==> config.mk <==
export PLATFORM = asap7
export DESIGN_NAME = brainfuck_loader
export DESIGN_NICKNAME = d
export VERILOG_FILES = /design/src/rtl/brainfuck_pkg.sv /design/src/rtl/uart_rx_tick.sv /design/src/rtl/brainfuck_loader.sv
export SDC_FILE = /design/constraint.sdc
export NUM_CORES = 1
export LEC_CHECK = 0
export BUFFER_PORTS_ARGS = -buffer_cell BUFx2_ASAP7_75t_R
export CAP_MARGIN = 0
export CORE_MARGIN = 1
export CORE_UTILIZATION = 55
export CORNER = WC
export DETAILED_ROUTE_END_ITERATION = 10
export PLACE_DENSITY = 0.84
export REMOVE_ABC_BUFFERS = 1
export SLEW_MARGIN = 20
export SYNTH_ARGS = -nofsm -noshare
export SYNTH_HDL_FRONTEND = slang
export SYNTH_SLANG_ARGS = --single-unit
==> constraint.sdc <==
# times in ps, capacitances in fF
create_clock -name sysClk -period 470 [get_ports sysClk]
set_input_delay 0 -clock sysClk [delete_from_list [all_inputs] [get_ports sysClk]]
set_output_delay 0 -clock sysClk [all_outputs]
set_load 5 [all_outputs]
==> src/rtl/brainfuck_pkg.sv <==
// Shared constants and types for the brainfuck program loader and its receiver.
package brainfuck_pkg;

  localparam logic [7:0] BF_INC        = 8'h2B;
  localparam logic [7:0] BF_DEC        = 8'h2D;
  localparam logic [7:0] BF_LEFT       = 8'h3C;
  localparam logic [7:0] BF_RIGHT      = 8'h3E;
  localparam logic [7:0] BF_LOOP_OPEN  = 8'h5B;
  localparam logic [7:0] BF_LOOP_CLOSE = 8'h5D;
  localparam logic [7:0] BF_OUT        = 8'h2E;
  localparam logic [7:0] BF_IN         = 8'h2C;
  localparam logic [7:0] BF_TERM       = 8'h00;

  typedef enum logic [1:0] {
    IDLE,
    DATA,
    STOP
  } rx_state_t;

  function automatic logic is_bf_instr(input logic [7:0] b);
    case (b)
      BF_INC, BF_DEC, BF_LEFT, BF_RIGHT,
      BF_LOOP_OPEN, BF_LOOP_CLOSE, BF_OUT, BF_IN: return 1'b1;
      default:                                    return 1'b0;
    endcase
  endfunction

endpackage

==> src/rtl/uart_rx_tick.sv <==
// 8N1 receiver advanced only on bit-rate ticks; byte and status pulses are combinational
// on the stop-bit tick, so the consumer can register the write one cycle later.
module uart_rx_tick
  import brainfuck_pkg::*;
(
  input  logic       clk,
  input  logic       rst_n,
  input  logic       tick,
  input  logic       rx,
  input  logic       abort,
  output logic [7:0] rx_dat,
  output logic       rx_vld,
  output logic       frame_err
);

  rx_state_t  state_q, state_d;
  logic [2:0] bit_cnt_q, bit_cnt_d;
  logic [7:0] shift_q, shift_d;

  always_ff @(posedge clk or negedge rst_n) begin
    if (!rst_n) begin
      state_q   <= IDLE;
      bit_cnt_q <= '0;
      shift_q   <= '0;
    end else begin
      state_q   <= state_d;
      bit_cnt_q <= bit_cnt_d;
      shift_q   <= shift_d;
    end
  end

  always_comb begin
    state_d   = state_q;
    bit_cnt_d = bit_cnt_q;
    shift_d   = shift_q;
    rx_vld    = 1'b0;
    frame_err = 1'b0;
    // Abort wins over a same-cycle tick, which drops a byte finishing on the close edge.
    if (abort) begin
      state_d   = IDLE;
      bit_cnt_d = '0;
    end else if (tick) begin
      unique case (state_q)
        IDLE: begin
          if (!rx) begin
            state_d   = DATA;
            bit_cnt_d = '0;
          end
        end
        DATA: begin
          shift_d   = {rx, shift_q[7:1]};
          bit_cnt_d = bit_cnt_q + 3'd1;
          if (bit_cnt_q == 3'd7) state_d = STOP;
        end
        STOP: begin
          state_d = IDLE;
          if (rx) rx_vld    = 1'b1;
          else    frame_err = 1'b1;
        end
        default: state_d = IDLE;
      endcase
    end
  end

  assign rx_dat = shift_q;

endmodule

==> src/rtl/brainfuck_loader.sv <==
// Serial program loader: writes received bytes to sequential addresses, 0x00 terminator on close.
// BF_FILTER_EN keeps only the eight instruction characters; otherwise every valid byte is stored.
module brainfuck_loader
  import brainfuck_pkg::*;
#(
  parameter int ADDR_W = 4
) (
  input  logic              sysClk,
  input  logic              reset,
  input  logic              uartEn,
  input  logic              loading,
  input  logic              rx,
  output logic              memWe,
  output logic [ADDR_W-1:0] memAddr,
  output logic [7:0]        memData,
  output logic [ADDR_W:0]   progLen,
  output logic              full,
  output logic              frameErr,
  output logic              loadDone
);

  localparam logic [ADDR_W:0] CAPACITY = {1'b1, {ADDR_W{1'b0}}};
  localparam logic [ADDR_W:0] PTR_ONE  = {{ADDR_W{1'b0}}, 1'b1};

  logic              loading_q, loading_d;
  logic              close_q, close_d;
  logic [ADDR_W:0]   ptr_q, ptr_d;
  logic              full_q, full_d;
  logic              frame_err_q, frame_err_d;
  logic              mem_we_q, mem_we_d;
  logic [ADDR_W-1:0] mem_addr_q, mem_addr_d;
  logic [7:0]        mem_data_q, mem_data_d;
  logic              load_done_q, load_done_d;

  logic       win_open, win_close;
  logic [7:0] rx_dat;
  logic       rx_vld, rx_fe;
  logic       filter_ok;

  assign win_open  = loading && !loading_q;
  assign win_close = !loading && loading_q;

  uart_rx_tick u_rx (
    .clk       (sysClk),
    .rst_n     (reset),
    .tick      (uartEn),
    .rx        (rx),
    .abort     (!loading),
    .rx_dat    (rx_dat),
    .rx_vld    (rx_vld),
    .frame_err (rx_fe)
  );

`ifdef BF_FILTER_EN
  assign filter_ok = is_bf_instr(rx_dat);
`else
  assign filter_ok = 1'b1;
`endif

  always_ff @(posedge sysClk or negedge reset) begin
    if (!reset) begin
      loading_q   <= 1'b0;
      close_q     <= 1'b0;
      ptr_q       <= '0;
      full_q      <= 1'b0;
      frame_err_q <= 1'b0;
      mem_we_q    <= 1'b0;
      mem_addr_q  <= '0;
      mem_data_q  <= '0;
      load_done_q <= 1'b0;
    end else begin
      loading_q   <= loading_d;
      close_q     <= close_d;
      ptr_q       <= ptr_d;
      full_q      <= full_d;
      frame_err_q <= frame_err_d;
      mem_we_q    <= mem_we_d;
      mem_addr_q  <= mem_addr_d;
      mem_data_q  <= mem_data_d;
      load_done_q <= load_done_d;
    end
  end

  always_comb begin
    loading_d   = loading;
    close_d     = win_close;
    ptr_d       = ptr_q;
    full_d      = full_q;
    frame_err_d = frame_err_q;
    mem_we_d    = 1'b0;
    mem_addr_d  = mem_addr_q;
    mem_data_d  = mem_data_q;
    load_done_d = 1'b0;
    if (win_open) begin
      ptr_d       = '0;
      full_d      = 1'b0;
      frame_err_d = 1'b0;
    end else begin
      if (rx_fe) frame_err_d = 1'b1;
      // The receiver is held in abort while loading is low, so no data byte can race the terminator.
      if (close_q) begin
        load_done_d = 1'b1;
        if (!full_q) begin
          mem_we_d   = 1'b1;
          mem_addr_d = ptr_q[ADDR_W-1:0];
          mem_data_d = BF_TERM;
        end
      end else if (rx_vld && filter_ok && (ptr_q < CAPACITY)) begin
        mem_we_d   = 1'b1;
        mem_addr_d = ptr_q[ADDR_W-1:0];
        mem_data_d = rx_dat;
        ptr_d      = ptr_q + PTR_ONE;
        if (ptr_d == CAPACITY) full_d = 1'b1;
      end
    end
  end

  assign memWe    = mem_we_q;
  assign memAddr  = mem_addr_q;
  assign memData  = mem_data_q;
  assign progLen  = ptr_q;
  assign full     = full_q;
  assign frameErr = frame_err_q;
  assign loadDone = load_done_q;

endmodule

Yosys cells after proc, flatten, opt, wreduce, memory -nomap -nowiden
Index checks and enable logic that the tools add are counted.
{ "word_totals": {"input_bits": 5, "wordCells": 80, "out_inout_bits": 21, "ff_bits": 36} }
{ "op_classes": {"muxes": 38, "addsub": 2, "n_bitwise": 1, "eq_ne": 10, "n_reduce_logical": 16, "n_lt_le_gt_ge": 1} }
{ "op_table": {"columns": ["cell", "count"], "rows": [
  ["$mux 8", 3],
  ["$mux 1", 20],
  ["$mux 5", 3],
  ["$reduce_and 3->1", 5],
  ["$mux 4", 3],
  ["$mux 3", 3],
  ["$mux 2", 4],
  ["$reduce_bool 2->1", 4],
  ["$pmux 3 s2", 1],
  ["$add 5x1->5 const B", 1],
  ["$eq 5x5->1 const B", 1],
  ["$lt 5x5->1 const B", 1],
  ["$ne 2x2->1 const B", 2],
  ["$pmux 2 s2", 1],
  ["$add 3x1->3 const B", 1],
  ["$eq 3x3->1 const B", 1],
  ["$logic_and 1x1->1", 3],
  ["$ne 3x1->1 const B", 1],
  ["$ne 3x2->1 const B", 1],
  ["$ne 3x3->1 const B", 1],
  ["$eq 2x1->1 const B", 1],
  ["$eq 2x2->1 const B", 1],
  ["$logic_not 1->1", 2],
  ["$logic_not 2->1", 1],
  ["other kinds (3)", 3]
]} }

Logic depth before layout (Yosys ltp)
Gate-level depths: netlist of run 1.
{ "logic_depth": {"word_depth": 8, "mapped_depth": 6, "ltp_nobuf": 4} }

By module
From an unflattened synthesis of run 1, not the netlist that was laid out.
{ "hier_totals": {"cells_unflattened": 167, "area_unflattened_um2": 25.005} }
{ "modules_own_cells": {"columns": ["mod", "area_per_inst_um2", "cells_per_inst", "instances"], "rows": [
  ["brainfuck_loader", 15.032, 97, 1],
  ["uart_rx_tick", 9.973, 70, 1]
]} }

Least setup slack after synthesis of run 1
Ideal clock, no wire load.
{ "synth_timing": {"path_kind": "reg-to-reg", "startpoint": "register u_rx.state_q[0]", "endpoint": "register u_rx.state_q[1]", "path_slack_ps": 123.6, "path_stages_with_launch": 6, "required_ps": 436.7, "n_path_buf": 2, "period_less_slack_ps": 346.4, "setup_time_ps": 33.3, "arrival_ps": 313.1, "cell_sequence": "DFFASRHQNx1 > INVx1 > AND4x2 > BUFx2 > AO32x1 > BUFx2"} }
{ "synth_via": {"elab_chain_cells": 4, "elab_cells_between_ends": 8} }
{ "synth_rtl": {"columns": ["element", "line", "source"], "rows": [
  ["start, declared", "uart_rx_tick.sv:16", "rx_state_t state_q, state_d;"],
  ["start signal, assigned", "uart_rx_tick.sv:26", "state_q <= state_d;"],
  ["$eq 2x1->1 / $logic_not 2->1 (equally long branches)", "uart_rx_tick.sv:43", "unique case (state_q)"],
  ["$pmux 2 s2", "uart_rx_tick.sv:43", null],
  ["$mux 2", "uart_rx_tick.sv:42", "end else if (tick) begin"],
  ["$mux 2", "uart_rx_tick.sv:39", "if (abort) begin"]
]} }
Parallel ways exist; a longest one is shown, timed or not. The select of a mux whose other input is x is not followed.
A chain may end at the register's enable or synchronous reset.

Final worst setup path of run 1
{ "layout_timing": {"startpoint": "register u_rx.state_q[1]", "endpoint": "register u_rx.shift_q[7] (netlist: u_rx.rx_dat[7])"} }
{ "layout_via": {"elab_chain_cells": 2} }
{ "layout_rtl": {"columns": ["element", "line", "source"], "rows": [
  ["$eq 2x1->1", "uart_rx_tick.sv:43", null],
  ["$reduce_and 3->1 (no line)", null, null],
  ["end signal, assigned", "uart_rx_tick.sv:28", "shift_q <= shift_d;"],
  ["end, declared", "uart_rx_tick.sv:18", "logic [7:0] shift_q, shift_d;"]
]} }
No other way between the ends.

==> flow_summary.toml, run 1 <==
[timing]
relSlewSlack_pct = 27.72
tightestPinTransition_ps = 231.3
period_minus_slack_ps = 384.5
fmax_mhz = 2601
rsz0062_at_grt = "no"
setup-violations-final = 0
hold_violations = 0
worst_slack_ps = 85.51
slew_violations = 0
period_share_pct = 81.81
skew_ps = 7.720
setup_tns_ps = 0
whs_ps = 9.587

[floorplan]
start_util_pct = 56.60
dieArea_um2 = 79.23
ioPinCount = 26
fp-row-count = 25
die_width_um = 8.901
coreArea_um2 = 46.29
dieHeight_um = 8.901

[final_layout]
nets = 244
most-common-layout-cells = "BUFx2, DFFASRHQNx1, TIEHIx1, INVx1, NOR2x1"
fill_cells = 260
finish.instance_area_um2 = 31.23
antenna_cells = 0
layout_commonest_cell = "BUFx2"
drive_gt1_share_pct = 30.13
fin_cells = 289
areaGrowthSynthToFinish_pct = 19.20

[critical_path]
crit_required_ps = 516
cp_cell_sequence = "INVx1 -> OR4x2 -> NAND2x1 -> OA21x2"
cp_slowest_cell = "DFFASRHQNx1"
critical-path-top-delay-family = "flip-flops"
cp_num_buf_inv = 1
worstPathArrival_ps = 431
critPathCaptureType = "register"
worstPathMaxFanout = 9
cp_slowest_stage_delay_ps = 138
path_class = "reg -> reg"
startpoint_type = "register"

[placed_design]
dp_hpwl_um = 310.4
dp_cells = 274
place_congestion = 0.5117
io_buffer_count = 25
postPlaceCellArea_um2 = 30.01
place_ws_ps = 97.99

[run]
cap_violations = 0

[pwr]
p_clk_share_pct = 24.7
p_sw_share_pct = 35.51
power.leakage_nw = 308.4
p_per_area_nw_per_um2 = 4926
power_frac_comb_pct = 27.9
vdd_ir_drop_max_v = 0.001271
p_int_mw = 0.09890
power_frac_seq_pct = 47.4
switching_power_mw = 0.05463

[yosys]
netlist.area_leader.share_pct = 52.09
synthFlopType = "DFFASRHQNx1"
syn_inst = 174
synth_area_leader_cell = "DFFASRHQNx1"
netlist_top_cells_area = "DFFASRHQNx1, AOI21x1, NOR2x1"
synthDistinctLibCells = 29
ys_ff_latch = 36
syn_area_per_cell_um2 = 0.1506
ys_async_sr_fraction_pct = 100.0
yosysWarnings = 1
syn_area_um2 = 26.20
ys_seq_area_share_pct = 52.09

[cts]
cts_setup_buffers = 0
clk-insertion-delay-late_ps = 75
cts_made_buffers = 5
cts_tree = "done"
path_clk_slew_ps = 46
ctsHtreeMaxLevel = 2
cts_buffer_depth = 2
cts.sinks = 36
cts-root-buf = "BUFx2"

[detailed_routing]
drt_iter0_markers = 42
vias_per_cell = 5.820
drcViolationCount = 0
firstDrtPassIters = 4
wl_um = 414
drtAntennaViolNets = 0
avgRoutedWirePerCell_um = 1.433
vias = 1682

[worst_hold_path]
worst_hold_path_type = "in -> async"

[grt]
grt_remaining_overflow = 0
grt_pass1_wl_um = 709
grt_pass1_vias = 1577
grt_max_degree = 37
gr-usage-all-layers_pct = 7.006

[status]
status = "finished, final reports clean"
==> path summary, 6_finish.rpt <==
| kind | start | endpoint | slack, ps | cells after the start |
|---|---|---|---|---|
| setup / recovery | u_rx.state_q[1] | u_rx.rx_dat[7] | 86 | 4 |
| max in group asynchronous | reset | u_rx.rx_dat[4] | 406 | 3 |
| hold / removal | reset | progLen[2] | 10 | 3 |
| min in group sysClk | uartEn | u_rx.state_q[1] | 14 | 4 |
| hold reg to reg | memAddr[1] | memAddr[1] | 82 | 1 |
| setup reg to reg | u_rx.state_q[1] | u_rx.rx_dat[7] | 86 | 4 |
==> power groups by stage <==
stage,registers (mW),logic (mW),clock network (mW)
3_5_place_dp,0.0746,0.0422,0
3_3_place_gp,0.0742,0.0419,0
5_1_grt,0.0735,0.0450,0.0404
6_report,0.0729,0.0430,0.0380
4_1_cts,0.0730,0.0430,0.0384
2_1_floorplan,0.0733,0.0316,0
==> area by class of cell <==
type | instances | area (um^2) | share of cell area (%)
Timing Repair Buffer | 33 | 2.406 | 7.703
Clock buffer | 7 | 0.6415 | 2.054
Tie cell | 36 | 1.575 | 5.042
Inverter | 31 | 1.356 | 4.342
Multi-Input combinational cell | 96 | 10.15 | 32.49
Tap cell | 50 | 1.458 | 4.669
Sequential cell | 36 | 13.65 | 43.70
==> synth_stat cells, types with 2 or more instances <==
master       count
AND2x2          12
AND3x1          11
AO21x1           2
AO221x2          7
AO32x1           3
AOI21x1         13
BUFx2            5
BUFx6f           3
DFFASRHQNx1     36
INVx1           31
NAND2x1          7
NOR2x1          17
OA21x2           4
OR2x2            3
OR3x1            4
OR4x2            3
==> cells by family (layout without fill, tap and decap cells) <==
family	count (synthesis)	count (layout)	synth area share (%)
AO/OA/AOI/OAI	33	33	15.69
buffers and inverters	41	71	9.015
AND/OR/NAND/NOR	62	62	22.37
flip-flops	36	36	52.09
XOR/XNOR	1	1	0.6678
other	1	36	0.1669
==> stage by stage <==
stage | total power [mW] | util, %
final | 0.1538 | 67.46
after CTS | 0.1544 | 67.31
after global routing | 0.1589 | 67.46
after floorplan | 0.1049 | -
after global placement | 0.1161 | 64.82
after detailed placement | 0.1168 | 64.82
==> timing repair <==
action,4_1_cts,5_1_grt
endpoints found under the hold margin,42,1
hold buffers,7,1
gates resized for setup,0,0
==> worst reg2reg max path, stage by stage, from the launching register on <==
cell,delay [ps]
DFFASRHQNx1,138
INVx1,49
OR4x2,105
NAND2x1,29
OA21x2,35
==> flip-flops by register name (all words and copies together) (netlist names) <==
| name | flops |
|---|---|
| close_q | 1 |
| frameErr | 1 |
| loading_q | 1 |
| u_rx.bit_cnt_q | 3 |
| progLen | 5 |
| memWe | 1 |
| full | 1 |
| loadDone | 1 |
| u_rx.state_q | 2 |
| memData | 8 |
| memAddr | 4 |
| u_rx.rx_dat | 8 |
==> layer usage <==
metal  wire (um)  up-vias  global-route usage, %
M6             0        0                      0
M7             0        -                      0
M4            41       21                  2.801
M2           156      907                  15.67
M5            17        0                  2.492
M1             -      655                      -
M3           199       99                  13.43
Power figures use the tool's default switching activity.
==> run 2, diff against run 1 <==
--- a/config.mk
+++ b/config.mk
@@ -8,10 +8,10 @@
 export BUFFER_PORTS_ARGS = -buffer_cell BUFx2_ASAP7_75t_R
 export CAP_MARGIN = 0
 export CORE_MARGIN = 1
-export CORE_UTILIZATION = 55
+export CORE_UTILIZATION = 52
 export CORNER = WC
 export DETAILED_ROUTE_END_ITERATION = 10
-export PLACE_DENSITY = 0.84
+export PLACE_DENSITY = 0.83
 export REMOVE_ABC_BUFFERS = 1
 export SLEW_MARGIN = 20
 export SYNTH_ARGS = -nofsm -noshare
==> constraint.sdc (replaced) <==
# times in ps, capacitances in fF
create_clock -name sysClk -period 310 [get_ports sysClk]
set_input_delay 0 -clock sysClk [delete_from_list [all_inputs] [get_ports sysClk]]
set_output_delay 0 -clock sysClk [all_outputs]
set_load 5 [all_outputs]
==> run 2 against run 1 <==
Against the previous run: non-clock buffer count increased by 25; sequential share of layout area decreased by 3.7 points; clock skew about the same; wire length increased by 7.2%; highest routed layer unchanged; the flow now finishes with violations (setup timing); hold slack got worse by 5.6 ps; count of clock-buffer cells in the layout unchanged.
==> flow_summary.toml, run 2 (same netlist as run 1, synthesis figures left out) <==
[cts]
cts_tree = "done"
cts.sinks = 36
clk-insertion-delay-late_ps = 78
cts_made_buffers = 5
path_clk_slew_ps = 45
cts-root-buf = "BUFx2"
cts_buffer_depth = 2
ctsHtreeMaxLevel = 2

[pwr]
p_per_area_nw_per_um2 = 7160
vdd_ir_drop_max_v = 0.001883
power.leakage_nw = 378.2
power_mw = 0.2441

[final_layout]
areaGrowthSynthToFinish_pct = 30.11
antenna_cells = 0
most-common-layout-cells = "BUFx2, DFFASRHQNx1, TIEHIx1, INVx1, NOR2x1"
nets = 269
final_core_util_pct = 71.94
drive_gt1_share_pct = 37.88
fin_cells = 314
layout_commonest_cell = "BUFx2"

[floorplan]
fp-row-count = 25
dieArea_um2 = 82.77
ioPinCount = 26
dieHeight_um = 9.098
die_width_um = 9.098
start_util_pct = 55.29
coreArea_um2 = 47.39

[grt]
grt_remaining_overflow = 0
grt_pass1_vias = 1775
grt_max_degree = 37
gr-usage-all-layers_pct = 7.431
grt_pass1_wl_um = 764

[timing]
period_minus_slack_ps = 341.7
relSlewSlack_pct = 71.13
fmax_mhz = 2927
skew_ps = 7.697
period_share_pct = 110.2
rsz0062_at_grt = "yes"
setup-violations-final = 29
slew_violations = 0
tightestPinTransition_ps = 92.37
worst_slack_ps = -31.67
setup_tns_ps = -591.3
hold_violations = 0
whs_ps = 4.018

[worst_hold_path]
worst_hold_path_type = "in -> reg"

[run]
cap_violations = 0

[detailed_routing]
drt_iter0_markers = 70
drtAntennaViolNets = 0
vias = 1843
firstDrtPassIters = 4
drcViolationCount = 0
avgRoutedWirePerCell_um = 1.414
wl_um = 444
vias_per_cell = 5.869

[critical_path]
path_class = "reg -> reg"
worstPathArrival_ps = 390
critPathCaptureType = "register"
crit_required_ps = 359
worstPathMaxFanout = 5
startpoint_type = "register"

[placed_design]
io_buffer_count = 25
dp_hpwl_um = 324
place_congestion = 0.5154
dp_cells = 292

[status]
violations = "setup timing"
status = "complete, but fails checks"
run 2: path summary, 6_finish.rpt:
path                                 start              to  slack (ps)  cells past startpoint
max reg2reg                u_rx.state_q[0]            full         -32                      4
min reg2reg                     memAddr[1]      memAddr[1]          82                      1
max in group asynchronous            reset  u_rx.rx_dat[7]         136                      9
min in group asynchronous            reset           memWe          24                      6
min                                loading       loading_q           4                      3
max                        u_rx.state_q[0]            full         -32                      4
run 2: cell type report:
| cell class | instances | area (um^2) |
|---|---|---|
| Fill cell | 257 | 13.30 |
| Multi-Input combinational cell | 96 | 10.64 |
| Tie cell | 36 | 1.575 |
| Clock buffer | 7 | 0.7144 |
| Timing Repair Buffer | 58 | 4.695 |
| Inverter | 31 | 1.356 |
| Sequential cell | 36 | 13.65 |
| Tap cell | 50 | 1.458 |
run 2: worst max-delay path, cell delays in order, from the launching register on:
cell and delay, ps:
DFFASRHQNx1 126, NAND3x2 28, OR5x1 88, OR2x2 52
AOI21x1 20
run 2: what timing repair did:
item,in CTS,in global routing
resized for setup,12,3
hold endpoints to repair,43,17
pin swaps,11,9
hold buffers,6,3
gates cloned,0,0
setup endpoints to repair,31,34
setup buffers,3,1
run 2: power breakdown:
group	leakage, nW	switching (mW)	internal, mW
Clock	11.3	0.0323	0.0298
Sequential	79.8	0.0121	0.0976
Combinational	287	0.0411	0.0309
run 2: per-layer routing:
metal	vias up	routed length [um]	global-route usage, %
M6	0	0	0
M2	1015	166	16.21
M4	23	42	2.823
M1	705	-	-
M3	100	219	14.64
M5	0	15	2.793
M7	-	0	0
run 2: stage by stage:
step	setup WS, ps	area (um^2)
after CTS	-29.50	33.37
after detailed placement	-30.30	31.45
final	-31.67	34.09
after global routing	-36.78	34.09
after floorplan	-32.97	26.73
after global placement	-28.03	31.45
==> run 3, diff against run 2 <==
--- a/config.mk
+++ b/config.mk
@@ -7,7 +7,7 @@
 export LEC_CHECK = 0
 export BUFFER_PORTS_ARGS = -buffer_cell BUFx2_ASAP7_75t_R
 export CAP_MARGIN = 0
-export CORE_MARGIN = 1
+export CORE_MARGIN = 2
 export CORE_UTILIZATION = 52
 export CORNER = WC
 export DETAILED_ROUTE_END_ITERATION = 10
==> run 3 against run 2 <==
Against the previous run: the flow still finishes with violations (setup timing); hold slack gained 8.9 ps; fmax rose by 2.7%; power is 0.49% higher; sequential cell count stayed put; non-clock buffer count is 2 higher; setup slack gained 8.9 ps; register-to-register slack gained 9 ps; first-iteration DRC count increased by 1.4%.
==> flow_summary.toml, run 3 (same netlist as run 1, synthesis figures left out) <==
[final_layout]
most-common-layout-cells = "BUFx2, DFFASRHQNx1, TIEHIx1, INVx1, NOR2x1"
layout_commonest_cell = "BUFx2"
drive_gt1_share_pct = 39.70
fill_cells = 239
areaGrowthSynthToFinish_pct = 31.55
antenna_cells = 0
final_core_util_pct = 72.74
nets = 271

[timing]
setup_tns_ps = -465.2
skew_ps = 9.182
fmax_mhz = 3005
worst_slack_ps = -22.78
period_share_pct = 107.3
setup-violations-final = 29
rsz0062_at_grt = "yes"
slew_violations = 0
whs_ps = 12.87
relSlewSlack_pct = 66.53
tightestPinTransition_ps = 107.1
period_minus_slack_ps = 332.8
hold_violations = 0

[critical_path]
path_class = "reg -> reg"
cp_common_cell = "BUFx3"
critPathCaptureType = "register"
worstPathMaxFanout = 5
cp_slowest_cell = "DFFASRHQNx1"
worstPathArrival_ps = 382
cp_cell_sequence = "BUFx3 -> BUFx3 -> OR4x2 -> BUFx6f -> AOI21x1"
startpoint_type = "register"
crit_required_ps = 360
cp_slowest_stage_delay_ps = 96

[pwr]
vdd_ir_drop_max_v = 0.001699
power.leakage_nw = 389.1
p_per_area_nw_per_um2 = 7116
power_mw = 0.2453

[cts]
ctsHtreeMaxLevel = 2
cts_tree = "done"
path_clk_slew_ps = 49
clk-insertion-delay-late_ps = 80
cts_buffer_depth = 2
cts-root-buf = "BUFx2"
cts_made_buffers = 5
cts.sinks = 36

[detailed_routing]
wl_um = 479
firstDrtPassIters = 4
drcViolationCount = 0
dr_wl_m4_um = 43
drtAntennaViolNets = 0
drt_iter0_markers = 71
vias = 1823
avgRoutedWirePerCell_um = 1.511
wl_m2_um = 183
vias_per_cell = 5.751
wl_m3_um = 239

[floorplan]
ioPinCount = 26
die_width_um = 11.10
dieArea_um2 = 123.2
start_util_pct = 55.29
fp-row-count = 25
dieHeight_um = 11.10
coreArea_um2 = 47.39

[status]
violations = "setup timing"
status = "complete, but fails checks"

[run]
cap_violations = 0

[grt]
grt_remaining_overflow = 0
grt_pass1_wl_um = 812
grt_pass1_vias = 1671
gr-usage-all-layers_pct = 5.004
grt_max_degree = 37

[worst_hold_path]
worst_hold_path_type = "in -> reg"

[placed_design]
io_buffer_count = 25
dp_hpwl_um = 340.3
place_congestion = 0.5195
## run 3: path summary, 6_finish.rpt
check | from | endpoint | slack [ps] | depth (start not counted)
min in group asynchronous | reset | memAddr[2] | 22 | 6
worst min-delay path | uartEn | u_rx.state_q[1] | 13 | 4
max in group asynchronous | reset | u_rx.rx_dat[4] | 154 | 8
worst max-delay path | u_rx.state_q[0] | u_rx.rx_dat[2] | -23 | 5
worst max register to register | u_rx.state_q[0] | u_rx.rx_dat[2] | -23 | 5
worst min register to register | memAddr[3] | memAddr[3] | 83 | 1
## run 3: cell type report
cell class,count,area (um^2),area share [%]
sequential,36,13.65,39.59
tap,50,1.458,4.230
clock buffer,7,0.6415,1.861
multi-input combinational,96,10.66,30.92
timing repair buffer,60,5.016,14.55
inverter,31,1.400,4.061
clock inverter,1,0.07290,0.2115
tie,36,1.575,4.569
## run 3: report_power, final
group | switching [mW] | internal, mW | total, mW
sequential | 0.0118 | 0.0975 | 0.109
clock | 0.0354 | 0.0270 | 0.0624
combinational | 0.0415 | 0.0317 | 0.0735
## run 3: repair_timing
action	CTS	global route
setup buffers	4	4
pin swaps	9	7
endpoints found under the hold margin	44	7
gates resized for setup	14	10
endpoints found under the setup margin	31	35
hold buffers	7	3
## run 3: per-stage QoR
stage                     cells  setup slack [ps]  area (um^2)
final                       317            -22.78        34.47
after global routing        317            -33.81        34.47
after CTS                   310            -30.28        33.45
after detailed placement    291            -33.03        31.32
after global placement      291            -29.41        31.32
after floorplan             199            -32.97        26.73
## run 3: worst max-delay path, delay by kind of cell, from the launching register on
| family | cells | cell delay (ps) |
|---|---|---|
| buffers and inverters | 3 | 113 |
| flip-flops | 1 | 96 |
| AND/OR/NAND/NOR | 1 | 76 |
| AO/OA/AOI/OAI | 1 | 19 |
## run 3: per-layer routing
layer	vias to the layer above	part of all wire (%)	global-route usage, %
M4	23	9.0	1.468
M7	-	0	0
M3	113	50	9.709
M5	0	2.5	1.609
M6	0	0	0
M2	975	38	11.55
M1	712	-	-
